--- src/rtl/if_id_skid_stage.sv ---
// IF/ID pipeline register with valid/ready handshake, 2-entry skid buffer and
// per-thread selective flush. Outputs come straight from registered state.
//
// state | meaning
// EMPTY | m_valid=0, s_valid=0: nothing held, ready for a beat
// ONE   | m_valid=1, s_valid=0: main drives ID, skid free
// FULL  | m_valid=1, s_valid=1: both held, in_ready low
module if_id_skid_stage #(
    parameter int PC_W    = 10,
    parameter int TID_W   = 2,
    parameter int INSTR_W = 32
) (
    input  logic                    clk,
    input  logic                    rst,
    input  logic                    in_valid,
    output logic                    in_ready,
    input  logic [PC_W-1:0]         in_pc,
    input  logic [TID_W-1:0]        in_tid,
    input  logic [INSTR_W-1:0]      in_instr,
    output logic                    out_valid,
    input  logic                    out_ready,
    output logic [PC_W-1:0]         out_pc,
    output logic [TID_W-1:0]        out_tid,
    output logic [INSTR_W-1:0]      out_instr,
    input  logic                    flush,
    input  logic [(2**TID_W)-1:0]   flush_mask,
    output logic [1:0]              occupancy
);

    typedef enum logic [1:0] {
        EMPTY = 2'b00,
        ONE   = 2'b01,
        FULL  = 2'b11
    } state_t;

    logic               m_valid, s_valid;
    logic [PC_W-1:0]    m_pc, s_pc;
    logic [TID_W-1:0]   m_tid, s_tid;
    logic [INSTR_W-1:0] m_instr, s_instr;

    logic               nxt_m_valid, nxt_s_valid;
    logic [PC_W-1:0]    nxt_m_pc, nxt_s_pc;
    logic [TID_W-1:0]   nxt_m_tid, nxt_s_tid;
    logic [INSTR_W-1:0] nxt_m_instr, nxt_s_instr;

    logic   accept, deliver;
    logic   m_kill, s_kill, in_kill;
    logic   keep_m, keep_s, keep_i;
    state_t state;

    assign state = state_t'({s_valid, m_valid});

    // State register: valid bits plus the data held in each slot.
    always_ff @(posedge clk) begin
        if (rst) begin
            m_valid <= 1'b0;
            s_valid <= 1'b0;
            m_pc    <= '0;
            m_tid   <= '0;
            m_instr <= '0;
            s_pc    <= '0;
            s_tid   <= '0;
            s_instr <= '0;
        end else begin
            m_valid <= nxt_m_valid;
            s_valid <= nxt_s_valid;
            m_pc    <= nxt_m_pc;
            m_tid   <= nxt_m_tid;
            m_instr <= nxt_m_instr;
            s_pc    <= nxt_s_pc;
            s_tid   <= nxt_s_tid;
            s_instr <= nxt_s_instr;
        end
    end

    assign accept  = in_valid && in_ready;
    assign deliver = m_valid && out_ready;

    assign m_kill  = flush && flush_mask[m_tid];
    assign s_kill  = flush && flush_mask[s_tid];
    assign in_kill = flush && flush_mask[in_tid];

    // Survivors in age order: main, skid, incoming. Accept only happens with
    // skid empty, so at most two survive and they compact toward main.
    assign keep_m = m_valid && !deliver && !m_kill;
    assign keep_s = s_valid && !s_kill;
    assign keep_i = accept && !in_kill;

    // Next-state: data fields keep their old value when a slot empties.
    always_comb begin
        nxt_m_valid = 1'b0;
        nxt_s_valid = 1'b0;
        nxt_m_pc    = m_pc;
        nxt_m_tid   = m_tid;
        nxt_m_instr = m_instr;
        nxt_s_pc    = s_pc;
        nxt_s_tid   = s_tid;
        nxt_s_instr = s_instr;

        if (keep_m) begin
            nxt_m_valid = 1'b1;
            if (keep_s) begin
                nxt_s_valid = 1'b1;
            end else if (keep_i) begin
                nxt_s_valid = 1'b1;
                nxt_s_pc    = in_pc;
                nxt_s_tid   = in_tid;
                nxt_s_instr = in_instr;
            end
        end else if (keep_s) begin
            nxt_m_valid = 1'b1;
            nxt_m_pc    = s_pc;
            nxt_m_tid   = s_tid;
            nxt_m_instr = s_instr;
            if (keep_i) begin
                nxt_s_valid = 1'b1;
                nxt_s_pc    = in_pc;
                nxt_s_tid   = in_tid;
                nxt_s_instr = in_instr;
            end
        end else if (keep_i) begin
            nxt_m_valid = 1'b1;
            nxt_m_pc    = in_pc;
            nxt_m_tid   = in_tid;
            nxt_m_instr = in_instr;
        end
    end

    // Outputs depend only on registered state.
    always_comb begin
        out_valid = 1'b0;
        in_ready  = 1'b1;
        occupancy = 2'd0;
        case (state)
            EMPTY: begin
                out_valid = 1'b0;
                in_ready  = 1'b1;
                occupancy = 2'd0;
            end
            ONE: begin
                out_valid = 1'b1;
                in_ready  = 1'b1;
                occupancy = 2'd1;
            end
            FULL: begin
                out_valid = 1'b1;
                in_ready  = 1'b0;
                occupancy = 2'd2;
            end
            default: begin
                // Unreachable skid-only encoding: stall intake, report the held beat.
                out_valid = 1'b0;
                in_ready  = 1'b0;
                occupancy = 2'd1;
            end
        endcase
    end

    assign out_pc    = m_pc;
    assign out_tid   = m_tid;
    assign out_instr = m_instr;

endmodule

--- config.mk ---
export PLATFORM = ihp-sg13g2
export DESIGN_NAME = if_id_skid_stage
export DESIGN_NICKNAME = d
export VERILOG_FILES = /design/src/rtl/if_id_skid_stage.sv
export SDC_FILE = /design/constraint.sdc
export NUM_CORES = 1
export LEC_CHECK = 0
export ABC_AREA = 1
export BUFFER_PORTS_ARGS = -buffer_cell sg13g2_buf_2
export CORE_ASPECT_RATIO = 1.1
export CORE_MARGIN = 20
export CORE_UTILIZATION = 45
export DETAILED_ROUTE_END_ITERATION = 16
export PLACE_DENSITY = 0.67
export REMOVE_ABC_BUFFERS = 1
export SLEW_MARGIN = 10
export SYNTH_ARGS = -nofsm -noshare
export SYNTH_HDL_FRONTEND = slang
export SYNTH_SLANG_ARGS = --single-unit
--- constraint.sdc ---
create_clock -name clk -period 1.29 [get_ports clk]
set_input_delay 0.258 -clock clk [delete_from_list [all_inputs] [get_ports clk]]
set_output_delay 0.258 -clock clk [all_outputs]
set_load 0.05 [all_outputs]
* Yosys cells after proc, flatten, opt, wreduce, memory -nomap -nowiden
Index checks and enable logic that the tools add are counted.
** Word-level totals
- Memories :: 0
- Input bits :: 53
- Memory bits (writable) :: 0
- ROM bits :: 0
- Latch bits :: 0
- Bits in registers :: 90
** Operators by class
- Add/subtract/negate cells :: 0
- Shift-type cells :: 0
- $lt $le $gt $ge :: 3
- Equal/unequal tests :: 3
- Multipliers :: 0
- Reductions and logical operators :: 20
- Mux-type cells :: 32
- Bitwise logic cells :: 1
- Divide/modulo/power cells :: 0
** Operators by type and width (count)
- $mux W32 :: 6
- $mux W10 :: 6
- $mux W2 :: 6
- $mux W1 :: 10
- $logic_and A1 B1 Y1 :: 9
- $lt A2 B3 Y1 const B :: 3
- $bmux W1 S2 :: 3
- $logic_not A1 Y1 :: 4
- $pmux W2 S2 :: 1
- $reduce_and A2 Y1 :: 2
- $reduce_bool A2 Y1 :: 2
- $reduce_or A2 Y1 :: 2
- $eq A2 B1 Y1 const B :: 1
- $eq A2 B2 Y1 const B :: 1
- $logic_not A2 Y1 :: 1
- $ne A2 B2 Y1 const B :: 1
- $not A1 Y1 :: 1

* Logic depth before layout (Yosys ltp)
Gate-level depths: netlist (run 1).
- Depth after elaboration :: 8
- Depth in mapped cells :: 14
- Depth with buffers taken out :: 11

* Worst setup path before layout (run 1)
Ideal clock, no wire load.
- Kind :: flip-flop to flip-flop
- Start point :: reg m_tid[0] (netlist: out_tid[0])
- End point :: reg m_tid[0] (netlist: out_tid[0])
- Setup time :: 0.118 ns
- Path buffers :: 3
- Cell stages (with the launch flop) :: 12
- Required time :: 1.172 ns
- Arrival time :: 1.079 ns
- Setup slack :: 0.093 ns
- Path through :: dfrbpq_1 > nand2_1 > nand3_1 > nand3_1 > nand2_2 > buf_4 > nand2_2 > buf_8 > buf_16 > nand2_2 > nand2_2 > nor2b_2
** On the way
- Cells in the longest elaborated chain, start to end :: 7
** RTL lines
- start: declaration :: RTL line 38 : logic [TID_W-1:0] m_tid, s_tid;
- start signal: assignment :: RTL line 68 : m_tid <= nxt_m_tid;
- $bmux W1 S2 :: RTL line 79 : assign m_kill = flush && flush_mask[m_tid];
- $mux W1 (implied by the code) :: RTL line 79
- $logic_and A1 B1 Y1 :: RTL line 79
- $logic_not A1 Y1 :: RTL line 85 : assign keep_m = m_valid && !deliver && !m_kill;
- $logic_and A1 B1 Y1 :: RTL line 85
- $not A1 Y1 (no line)
- $reduce_and A2 Y1 (no line)
No other way between the ends. The select of a mux whose other input is x is not followed.
A chain may end at the register's enable or synchronous reset.

* Final worst setup path (run 1)
- Start point :: reg s_tid[1]
- End point :: reg m_instr[11] (netlist: out_instr[11])
** On the way
- Cells in the longest elaborated chain, start to end :: 7
- Elaborated cells on any way between the ends :: 8
- Those cells by class :: 3 x mux; 5 x reduce/logical
** RTL lines
- start: declaration :: RTL line 38
- start signal: assignment :: RTL line 71 : s_tid <= nxt_s_tid;
- $bmux W1 S2 (*) :: RTL line 80 : assign s_kill = flush && flush_mask[s_tid];
- $mux W1 (implied by the code) (*) :: RTL line 80
- $logic_and A1 B1 Y1 (*) :: RTL line 80
- $logic_not A1 Y1 (*) :: RTL line 86 : assign keep_s = s_valid && !s_kill;
- $logic_and A1 B1 Y1 (*) :: RTL line 86
- $reduce_bool A2 Y1 (no line)
- $reduce_and A2 Y1 (no line)
- end signal: assignment :: RTL line 69 : m_instr <= nxt_m_instr;
- end: declaration :: RTL line 39 : logic [INSTR_W-1:0] m_instr, s_instr;
Mark *: on every way between the ends. The rest lies on a longest branch, timed or not. The select of a mux whose other input is x is not followed.

==> results.yml, run 1 <==
status:
  status: "complete, but fails checks"
  violations: "max-fanout violations"
timing:
  finalClockSkew_ps: 4.22
  hold_slack_ps: 143
  drv_slew: 0
  finalSetupViolations: 0
  drv_fanout: 1
  fmaxAchievable_mhz: 819
  finalHoldViolCount: 0
  grt_setup_unrepaired: "yes"
  final.setup.tns_ps: 0
  min_period_over_period_pct: 94.6
  setup_ws_ps: 69.4
  slew_headroom_pct: 90.5
  max_slew.worst_pin.slew_ps: 239
  finalCriticalPeriod_ps: 1220
route:
  wl_metal3_mm: 6.90
  wl_metal4_um: 163
  dr.pass1.iters: 4
  wl_per_cell_um: 18.2
  vias: 4339
  drc: 0
  drt-metal2-wl_mm: 10.4
  antenna_left: 0
  vias_per_cell: 4.51
  dr.first_iter.drc_count: 175
  wl_mm: 17.5
min_path:
  worstHoldPathCells: 3
  hold_class: "primary input to flip-flop"
floorplanning:
  rows: 40
  nWellTaps: 0
  die_h_um: 197
  die-area_um2: 36000
  start_util_pct: 46.9
  core_um2: 21500
  io_pins: 101
  die_w_um: 183
worst_setup_path:
  end_kind: "flip-flop"
  crit_arrival_ps: 1400
  startpoint_type: "flip-flop"
  worst_ep_required_time_ps: 1470
  crit_fanout: 8
  reg2reg_depth: 9
  path_class: "flip-flop to flip-flop"
cts:
  cts_made_buffers: 17
  clockBufferDepth: 2
  cts_tree: "done"
  cts.sinks: 90
  clkTransAtPathRegs_ps: 30
  htreeDepth: 4
  clock_latency_ps: 290
  cts_root_buffer: "buf_8"
  postCtsHoldBufs: 0
logic_synthesis:
  avgSynthCellArea_um2: 14.4
  synthTopCellsByArea: "dfrbpq_1 44%, nor2_1 12%, nand2_2 9.2%, nor2b_1 5.1%, nor2b_2 5.0%"
  yosysUniqueCellTypes: 22
  yosysTopAreaCellShare_pct: 43.8
  synthesis.area_um2: 10100
  synth_top_cell_by_area: "dfrbpq_1"
  yosys_warnings: 1
  synth_seq_area_share_pct: 43.8
  synthCells: 700
  yosys_register_bits: 90
power_and_ir_drop:
  max-vdd-ir-drop_uv: 11100
  p_sw_share_pct: 19.7
  p_per_area_nw_per_um2: 616
  switching_power_uw: 1540
  leakagePower_uw: 0.627
  p_int_uw: 6300
  pwr-share-comb_pct: 14.0
  power_uw: 7850
  power.share.clock_pct: 34.9
  power_frac_seq_pct: 51.1
layout:
  fill_cells: 1206
  layout_common_cells: "164 x nor2_1, 114 x buf_2, 92 x inv_1"
  final_nets: 1011
  area_growth_pct: 26.5
  multiInputGateArea_um2: 4300
  drive_above_1_share_pct: 31.9
  seq_area_um2: 4410
  layout_commonest_cell: "nor2_1"
  fin_cells: 962
  diodes: 0
global_route:
  grt_pass1_vias: 4465
  track_usage_pct: 6.73
  grt_max_degree: 17
  antenna_found_initial: 0
  grt_first_pass_wirelength_mm: 27.8
  overflow: 0
placement:
  port_buffers: 100
  gp_congestion: 0.505
  dpl.hpwl_mm: 14.0
  place_ws_ps: -62.8
  dp_cells: 927
flow_run:
  drv_cap: 0
## Yosys cell counts, drive strengths merged
cell      n
buf      40
dfrbpq   90
xor2      1
nor2b    97
nand2   152
nand2b    1
nand3     7
tiehi     1
inv      90
a21oi    39
nor2    167
nor3     15
## power by group through the flow
stage	Clock (µW)	Combinational (µW)	Sequential (µW)
2_1_floorplan	0	488	4250
3_3_place_gp	0	1070	4040
3_5_place_dp	0	1080	4050
4_1_cts	2790	1090	4010
5_1_grt	2910	1200	4020
6_report	2740	1100	4010
## final cells by class
class,instances,share of cell area (%)
Sequential cell,90,34.6
Multi-Input combinational cell,479,33.7
Timing Repair Buffer,190,16.4
Clock buffer,17,5.88
Tie cell,90,5.13
Inverter,90,3.96
Clock inverter,6,0.256
## logic make-up (layout without fill, tap and decap cells)
logic type / Yosys count / in the layout / share of synthesized area (%)
AOI/OAI and AO/OA: 39 / 39 / 4.11
xor gates and xnor gates: 1 / 1 / 0.144
and+or+nand+nor: 439 / 439 / 38.4
other: 1 / 90 / 0.0721
buffers and inverters: 130 / 303 / 13.5
DFF: 90 / 90 / 43.8
## critical path, stage by stage, from the launching register on
cell	delay (ps)
dfrbpq_1	180
inv_1	80
nand3_1	120
nand3_1	70
nand2_2	120
a21oi_2	170
buf_2	140
buf_8	90
nand2_1	50
nor2b_2	80
## flip-flops by register name (all words and copies together) (netlist names)
register,count
m_valid,1
out_instr,32
out_pc,10
out_tid,2
s_instr,32
s_pc,10
s_tid,2
s_valid,1
## worst paths after layout
kind / from / end / slack (ps)
max: s_tid[1] / out_instr[11] / 70
min: in_pc[5] / s_pc[5] / 140
max reg2reg: s_tid[1] / out_instr[11] / 70
min reg2reg: s_instr[1] / s_instr[1] / 300
## metal layers
layer	global-route usage, %	part of all wire (%)	vias to the layer above
Metal5	0	0	-
Metal4	0	0.93	0
Metal3	10.0	40	37
Metal2	17.8	60	1735
Metal1	-	-	2567
## stage by stage
| step | utilization (%) | area [µm²] |
|---|---|---|
| 2_1_floorplan | - | 9860 |
| 3_3_place_gp | 55.0 | 11800 |
| 3_5_place_dp | 55.0 | 11800 |
| 4_1_cts | 58.6 | 12600 |
| 5_1_grt | 59.3 | 12700 |
| 6_report | 59.3 | 12700 |
## what timing repair did
action	CTS	global route
setup buffers	0	12
endpoints found under the setup margin	0	60
gates resized for setup	0	11
Note: power is estimated with default switching activity, not from simulation.
==> inputs of run 2 (changes only) <==
--- a/config.mk
+++ b/config.mk
@@ -9,9 +9,9 @@
 export BUFFER_PORTS_ARGS = -buffer_cell sg13g2_buf_2
 export CORE_ASPECT_RATIO = 1.1
 export CORE_MARGIN = 20
-export CORE_UTILIZATION = 45
+export CORE_UTILIZATION = 55
 export DETAILED_ROUTE_END_ITERATION = 16
-export PLACE_DENSITY = 0.67
+export PLACE_DENSITY = 0.79
 export REMOVE_ABC_BUFFERS = 1
 export SLEW_MARGIN = 10
 export SYNTH_ARGS = -nofsm -noshare
==> constraint.sdc (replaced) <==
create_clock -name clk -period 1.29 [get_ports clk]
set_input_delay 0.3225 -clock clk [delete_from_list [all_inputs] [get_ports clk]]
set_output_delay 0.3225 -clock clk [all_outputs]
set_load 0.05 [all_outputs]
==> results.yml, run 2 (synthesis results as in run 1) <==
route:
  wl_mm: 18.1
  antenna_left: 0
  drt-metal2-wl_mm: 11.2
  dr.pass1.iters: 4
  wl_metal3_mm: 6.64
  vias_per_cell: 4.71
  dr.first_iter.drc_count: 207
  drc: 0
  wl_per_cell_um: 19.0
  vias: 4503
  wl_metal4_um: 302
worst_setup_path:
  slowest_stage: "dfrbpq_2"
  crit_fanout: 6
  startpoint_type: "flip-flop"
  rrSetupSlack_ps: 90
  path_class: "flip-flop to flip-flop"
  cpMostUsedCell: "nand2_2"
  reg2reg_to: "out_instr[2]"
  crit_arrival_ps: 1420
  worst_ep_required_time_ps: 1510
  crit_path_max_incr_delay_ps: 200
  path_cells: "inv_2 > nand2_1 > nand3_1 > nand3_1 > nand2_2 > buf_4 > nand2_2 > buf_4 > buf_1 > nand2_2 > nand2_2 > nor2b_2"
  reg2reg_from: "out_tid[0]"
  end_kind: "flip-flop"
  reg2reg_depth: 12
layout:
  final_nets: 1005
  fill_cells: 924
  diodes: 0
  layout_common_cells: "164 x nor2_1, 118 x buf_2, 92 x inv_1"
  layout_commonest_cell: "nor2_1"
  fin_cells: 956
  area_growth_pct: 21.5
  drive_above_1_share_pct: 32.5
cts:
  cts.sinks: 90
  cts_tree: "done"
  cts_made_buffers: 17
  clkTransAtPathRegs_ps: 30
  cts_root_buffer: "buf_4"
  htreeDepth: 4
  clockBufferDepth: 2
  clock_latency_ps: 340
  postCtsHoldBufs: 0
timing:
  finalSetupViolations: 0
  grt_setup_unrepaired: "yes"
  finalCriticalPeriod_ps: 1200
  drv_slew: 0
  drv_fanout: 1
  hold_slack_ps: 165
  finalClockSkew_ps: 7.85
  max_slew.worst_pin.slew_ps: 192
  finalHoldViolCount: 0
  slew_headroom_pct: 92.3
  fmaxAchievable_mhz: 832
  setup_ws_ps: 87.6
  min_period_over_period_pct: 93.2
placement:
  place_ws_ps: -177
  gp_congestion: 0.501
  dp_cells: 932
  port_buffers: 100
  dpl.hpwl_mm: 14.9
floorplanning:
  nWellTaps: 0
  die-area_um2: 30800
  die_w_um: 169
  die_h_um: 182
  rows: 36
  io_pins: 101
  start_util_pct: 57.5
  core_um2: 17500
power_and_ir_drop:
  leakagePower_uw: 0.395
  max-vdd-ir-drop_uv: 15200
  p_per_area_nw_per_um2: 551
min_path:
  hold_class: "primary input to flip-flop"
  worstHoldPathCells: 3
  whs_endpoint: "s_pc[6]"
  hold_start: "in_pc[6]"
global_route:
  grt_max_degree: 17
  antenna_found_initial: 0
  track_usage_pct: 8.27
  overflow: 0
  grt_first_pass_wirelength_mm: 29.1
  grt_pass1_vias: 4583
status:
  status: "complete, but fails checks"
  violations: "max-fanout violations"
flow_run:
  drv_cap: 0
## run 2: routing by layer
metal | GRT usage [%] | up-vias | share of wire (%)
Metal4 | 0.0589 | 0 | 1.7
Metal5 | 0 | - | 0
Metal1 | - | 2558 | -
Metal2 | 23.4 | 1892 | 62
Metal3 | 11.1 | 53 | 37
## run 2: power by group
part	internal, µW	switching, µW
Combinational	442	640
Clock	949	709
Sequential	3960	45.6
## run 2: stage by stage
stage | cell area (µm²) | power (µW) | TNS [ps] | util [%]
2_1_floorplan | 9860 | 4730 | -54470 | -
3_3_place_gp | 11800 | 5100 | -5290 | 67.3
3_5_place_dp | 11800 | 5130 | -11030 | 67.3
4_1_cts | 12200 | 6790 | 0 | 69.7
5_1_grt | 12200 | 6990 | -13.4 | 69.9
6_report | 12200 | 6750 | 0 | 69.9
## run 2: worst max-delay path: cells and delay by family (launching register included)
kind | cells | cell delay [ps]
simple gates | 8 | 510
buf+inv | 4 | 390
flops | 1 | 200
## run 2: worst max-delay path by stage
| stage | startpoint | to | slack, ps | depth (start not counted) |
|---|---|---|---|---|
| 6_report | out_tid[0] | out_instr[2] | 90 | 12 |
| 3_5_place_dp | flush_mask[3] | s_instr[5] | -180 | 13 |
| 5_1_grt | out_tid[0] | out_pc[9] | -7 | 12 |
| 2_1_floorplan | out_tid[0] | s_instr[10] | -700 | 8 |
| 4_1_cts | out_tid[0] | out_pc[5] | 7 | 12 |
| 3_3_place_gp | flush_mask[3] | out_pc[4] | -100 | 12 |
## run 2: area by class of cell
| class | instances | area, µm² | area share (%) |
|---|---|---|---|
| Clock inverter | 6 | 32.7 | 0.267 |
| Inverter | 90 | 504 | 4.12 |
| Sequential cell | 90 | 4410 | 36.0 |
| Timing Repair Buffer | 184 | 1950 | 15.9 |
| Clock buffer | 17 | 392 | 3.20 |
| Tie cell | 90 | 653 | 5.34 |
| Multi-Input combinational cell | 479 | 4300 | 35.1 |
## run 2: timing repair
action | 4_1_cts | 5_1_grt
setup buffers | 0 | 1
resized for setup | 0 | 8
setup endpoints to repair | 0 | 53
==> inputs of run 3 (changes only) <==
--- a/config.mk
+++ b/config.mk
@@ -5,13 +5,15 @@
 export SDC_FILE = /design/constraint.sdc
 export NUM_CORES = 1
 export LEC_CHECK = 0
-export ABC_AREA = 1
+export ABC_AREA = 0
 export BUFFER_PORTS_ARGS = -buffer_cell sg13g2_buf_2
 export CORE_ASPECT_RATIO = 1.1
 export CORE_MARGIN = 20
 export CORE_UTILIZATION = 55
+export CTS_CLUSTER_DIAMETER = 100
 export DETAILED_ROUTE_END_ITERATION = 16
-export PLACE_DENSITY = 0.79
+export HOLD_SLACK_MARGIN = 0.1
+export PLACE_DENSITY = 0.81
 export REMOVE_ABC_BUFFERS = 1
 export SLEW_MARGIN = 10
 export SYNTH_ARGS = -nofsm -noshare
==> results.yml, run 3 <==
status:
  status: "complete, but fails checks"
  violations: "max-fanout violations, negative setup slack"
global_route:
  antenna_found_initial: 0
  grt_max_degree: 17
  grt_first_pass_wirelength_mm: 26.2
  track_usage_pct: 8.45
  overflow: 0
  grt_pass1_vias: 3863
logic_synthesis:
  yosys_register_bits: 90
  synthCells: 463
  synthesis.area_um2: 8650
  synthTopCellsByArea: "dfrbpq_1 51%, mux2_1 9.6%, nor3_2 7.9%, nand2_1 7.5%, a21oi_1 4.9%"
  synth_seq_area_share_pct: 50.9
  yosys_warnings: 1
  yosysUniqueCellTypes: 26
  yosysTopAreaCellShare_pct: 50.9
  synth_top_cell_by_area: "dfrbpq_1"
  ys.flop_type: "dfrbpq_1"
  avgSynthCellArea_um2: 18.7
  ys_top_cells_by_count: "90 x dfrbpq_1, 90 x nand2_1, 47 x a21oi_1"
floorplanning:
  core_um2: 15300
  nWellTaps: 0
  rows: 34
  io_pins: 101
  die_h_um: 172
  start_util_pct: 56.6
  die_w_um: 160
  die-area_um2: 27400
timing:
  final.setup.tns_ps: -5040
  grt_setup_unrepaired: "yes"
  finalClockSkew_ps: 4.60
  drv_slew: 0
  drv_fanout: 1
  min_period_over_period_pct: 114
  max_slew.worst_pin.slew_ps: 262
  fmaxAchievable_mhz: 683
  finalCriticalPeriod_ps: 1460
  slew_headroom_pct: 89.5
  hold_slack_ps: 161
  finalHoldViolCount: 0
  setup_ws_ps: -174
  finalSetupViolations: 53
placement:
  gp_congestion: 0.526
  place_ws_ps: -314
  dpl.hpwl_mm: 13.7
  port_buffers: 100
  placed_area_um2: 10600
cts:
  cts_tree: "done"
  cts.sinks: 90
  clock_latency_ps: 340
  cts_made_buffers: 17
  cts_root_buffer: "buf_4"
  clkTransAtPathRegs_ps: 40
  htreeDepth: 4
  clockBufferDepth: 2
worst_setup_path:
  startpoint_type: "flip-flop"
  slowest_stage: "a221oi_1"
  cp.depth: 8
  reg2reg_from: "s_tid[0]"
  cpMostUsedCell: "buf_2"
  crit_arrival_ps: 1670
  critical_path_buf_inv_count: 3
  crit_end: "out_tid[0]"
  reg2reg_depth: 8
  rrSetupSlack_ps: -170
  reg2reg_to: "out_tid[0]"
  crit_path_max_incr_delay_ps: 260
  crit_fanout: 7
  path_class: "flip-flop to flip-flop"
  path_cells: "mux2_1 > a221oi_1 > o21ai_1 > buf_2 > buf_16 > buf_2 > a21o_1 > a21oi_2"
  end_kind: "flip-flop"
  cp-startpoint: "s_tid[0]"
  critPathTopFamily: "compound AO/OA/AOI/OAI gates"
  worst_ep_required_time_ps: 1500
route:
  vias_per_cell: 5.40
  dr.first_iter.drc_count: 190
  antenna_left: 0
  vias: 4014
  drc: 0
  wl_mm: 18.4
  wl_per_cell_um: 24.8
  dr.pass1.iters: 5
layout:
  multiInputGateArea_um2: 3800
  design_area_um2: 11900
  drive_above_1_share_pct: 37.0
  layout_commonest_cell: "buf_2"
  layout_common_cells: "110 x buf_2, 90 x tiehi, 89 x nand2_1, 89 x dfrbpq_1, 49 x buf_1"
  fill_cells: 601
  seq_area_um2: 4410
  area_growth_pct: 37.1
  diodes: 0
  final_nets: 792
flow_run:
  drv_cap: 0
power_and_ir_drop:
  leakagePower_uw: 0.316
  p_per_area_nw_per_um2: 575
  max-vdd-ir-drop_uv: 15900
  power_uw: 6830
min_path:
  hold_class: "primary input to flip-flop"
run 3: changes by cell type after synthesis, sizes merged, moves of 6 or more:
| cell | change |
|---|---|
| nand2 | -61 |
| nor2b | -52 |
| nor2 | -124 |
| a21oi | +10 |
| nor3 | +28 |
| mux2 | +46 |
| inv | -89 |
| nand3 | -6 |
run 3: how the worst min path moves through the flow:
stage / cells after the start / end / start
floorplan: 2 / s_instr[0] / s_instr[0]
global placement: 2 / s_instr[28] / s_instr[28]
detailed placement: 2 / s_pc[5] / s_pc[5]
CTS: 3 / s_instr[16] / in_instr[16]
global route: 3 / s_instr[16] / in_instr[16]
finish: 3 / s_pc[0] / in_pc[0]
run 3: layout make-up:
cell class,count,area share [%]
clock buffers,17,3.30
clock inverters,6,0.275
inverters,1,0.0459
multi-input cells,335,32.0
flip-flops and latches,90,37.2
tie cells,90,5.50
repair buffers,204,21.7
run 3: metrics by stage:
stage | std cells | util, %
floorplan | 516 | -
detailed placement | 706 | 69.4
CTS | 732 | 74.5
global route | 743 | 77.6
finish | 743 | 77.6
global placement | 706 | 69.4
run 3: cell families (layout without fill, tap and decap cells):
group / Yosys count / count (layout) / share of synthesized area [%]
mux: 47 / 47 / 10.1
simple gates: 231 / 231 / 25.8
flops: 90 / 90 / 50.9
xor+xnor: 1 / 1 / 0.168
compound gates: 56 / 56 / 6.25
other cells: 1 / 90 / 0.0839
buf+inv: 37 / 228 / 6.71
run 3: worst register-to-register path, stage by stage, from the launching register on:
cell	delay [ps]
dfrbpq_2	200
mux2_1	180
a221oi_1	260
o21ai_1	200
buf_2	140
buf_16	90
buf_2	80
a21o_1	120
a21oi_2	80
run 3: power by group:
group | switching (µW) | internal (µW) | total, µW
clock network | 721 | 950 | 1670
registers | 56.0 | 3960 | 4020
logic | 605 | 538 | 1140
run 3: timing repair:
action | in CTS | in global routing
pin swaps | 15 | 8
hold buffers | 0 | 0
gates resized for setup | 41 | 53
setup buffers | 3 | 11
endpoints found under the setup margin | 41 | 88
run 3: per-layer routing:
metal | vias to the layer above | wire [µm] | GRT usage [%]
Metal1 | 2080 | - | -
Metal4 | 2 | 953 | 0.257
Metal2 | 1789 | 11200 | 25.1
Metal5 | - | 6 | 0
Metal3 | 143 | 6310 | 10.5
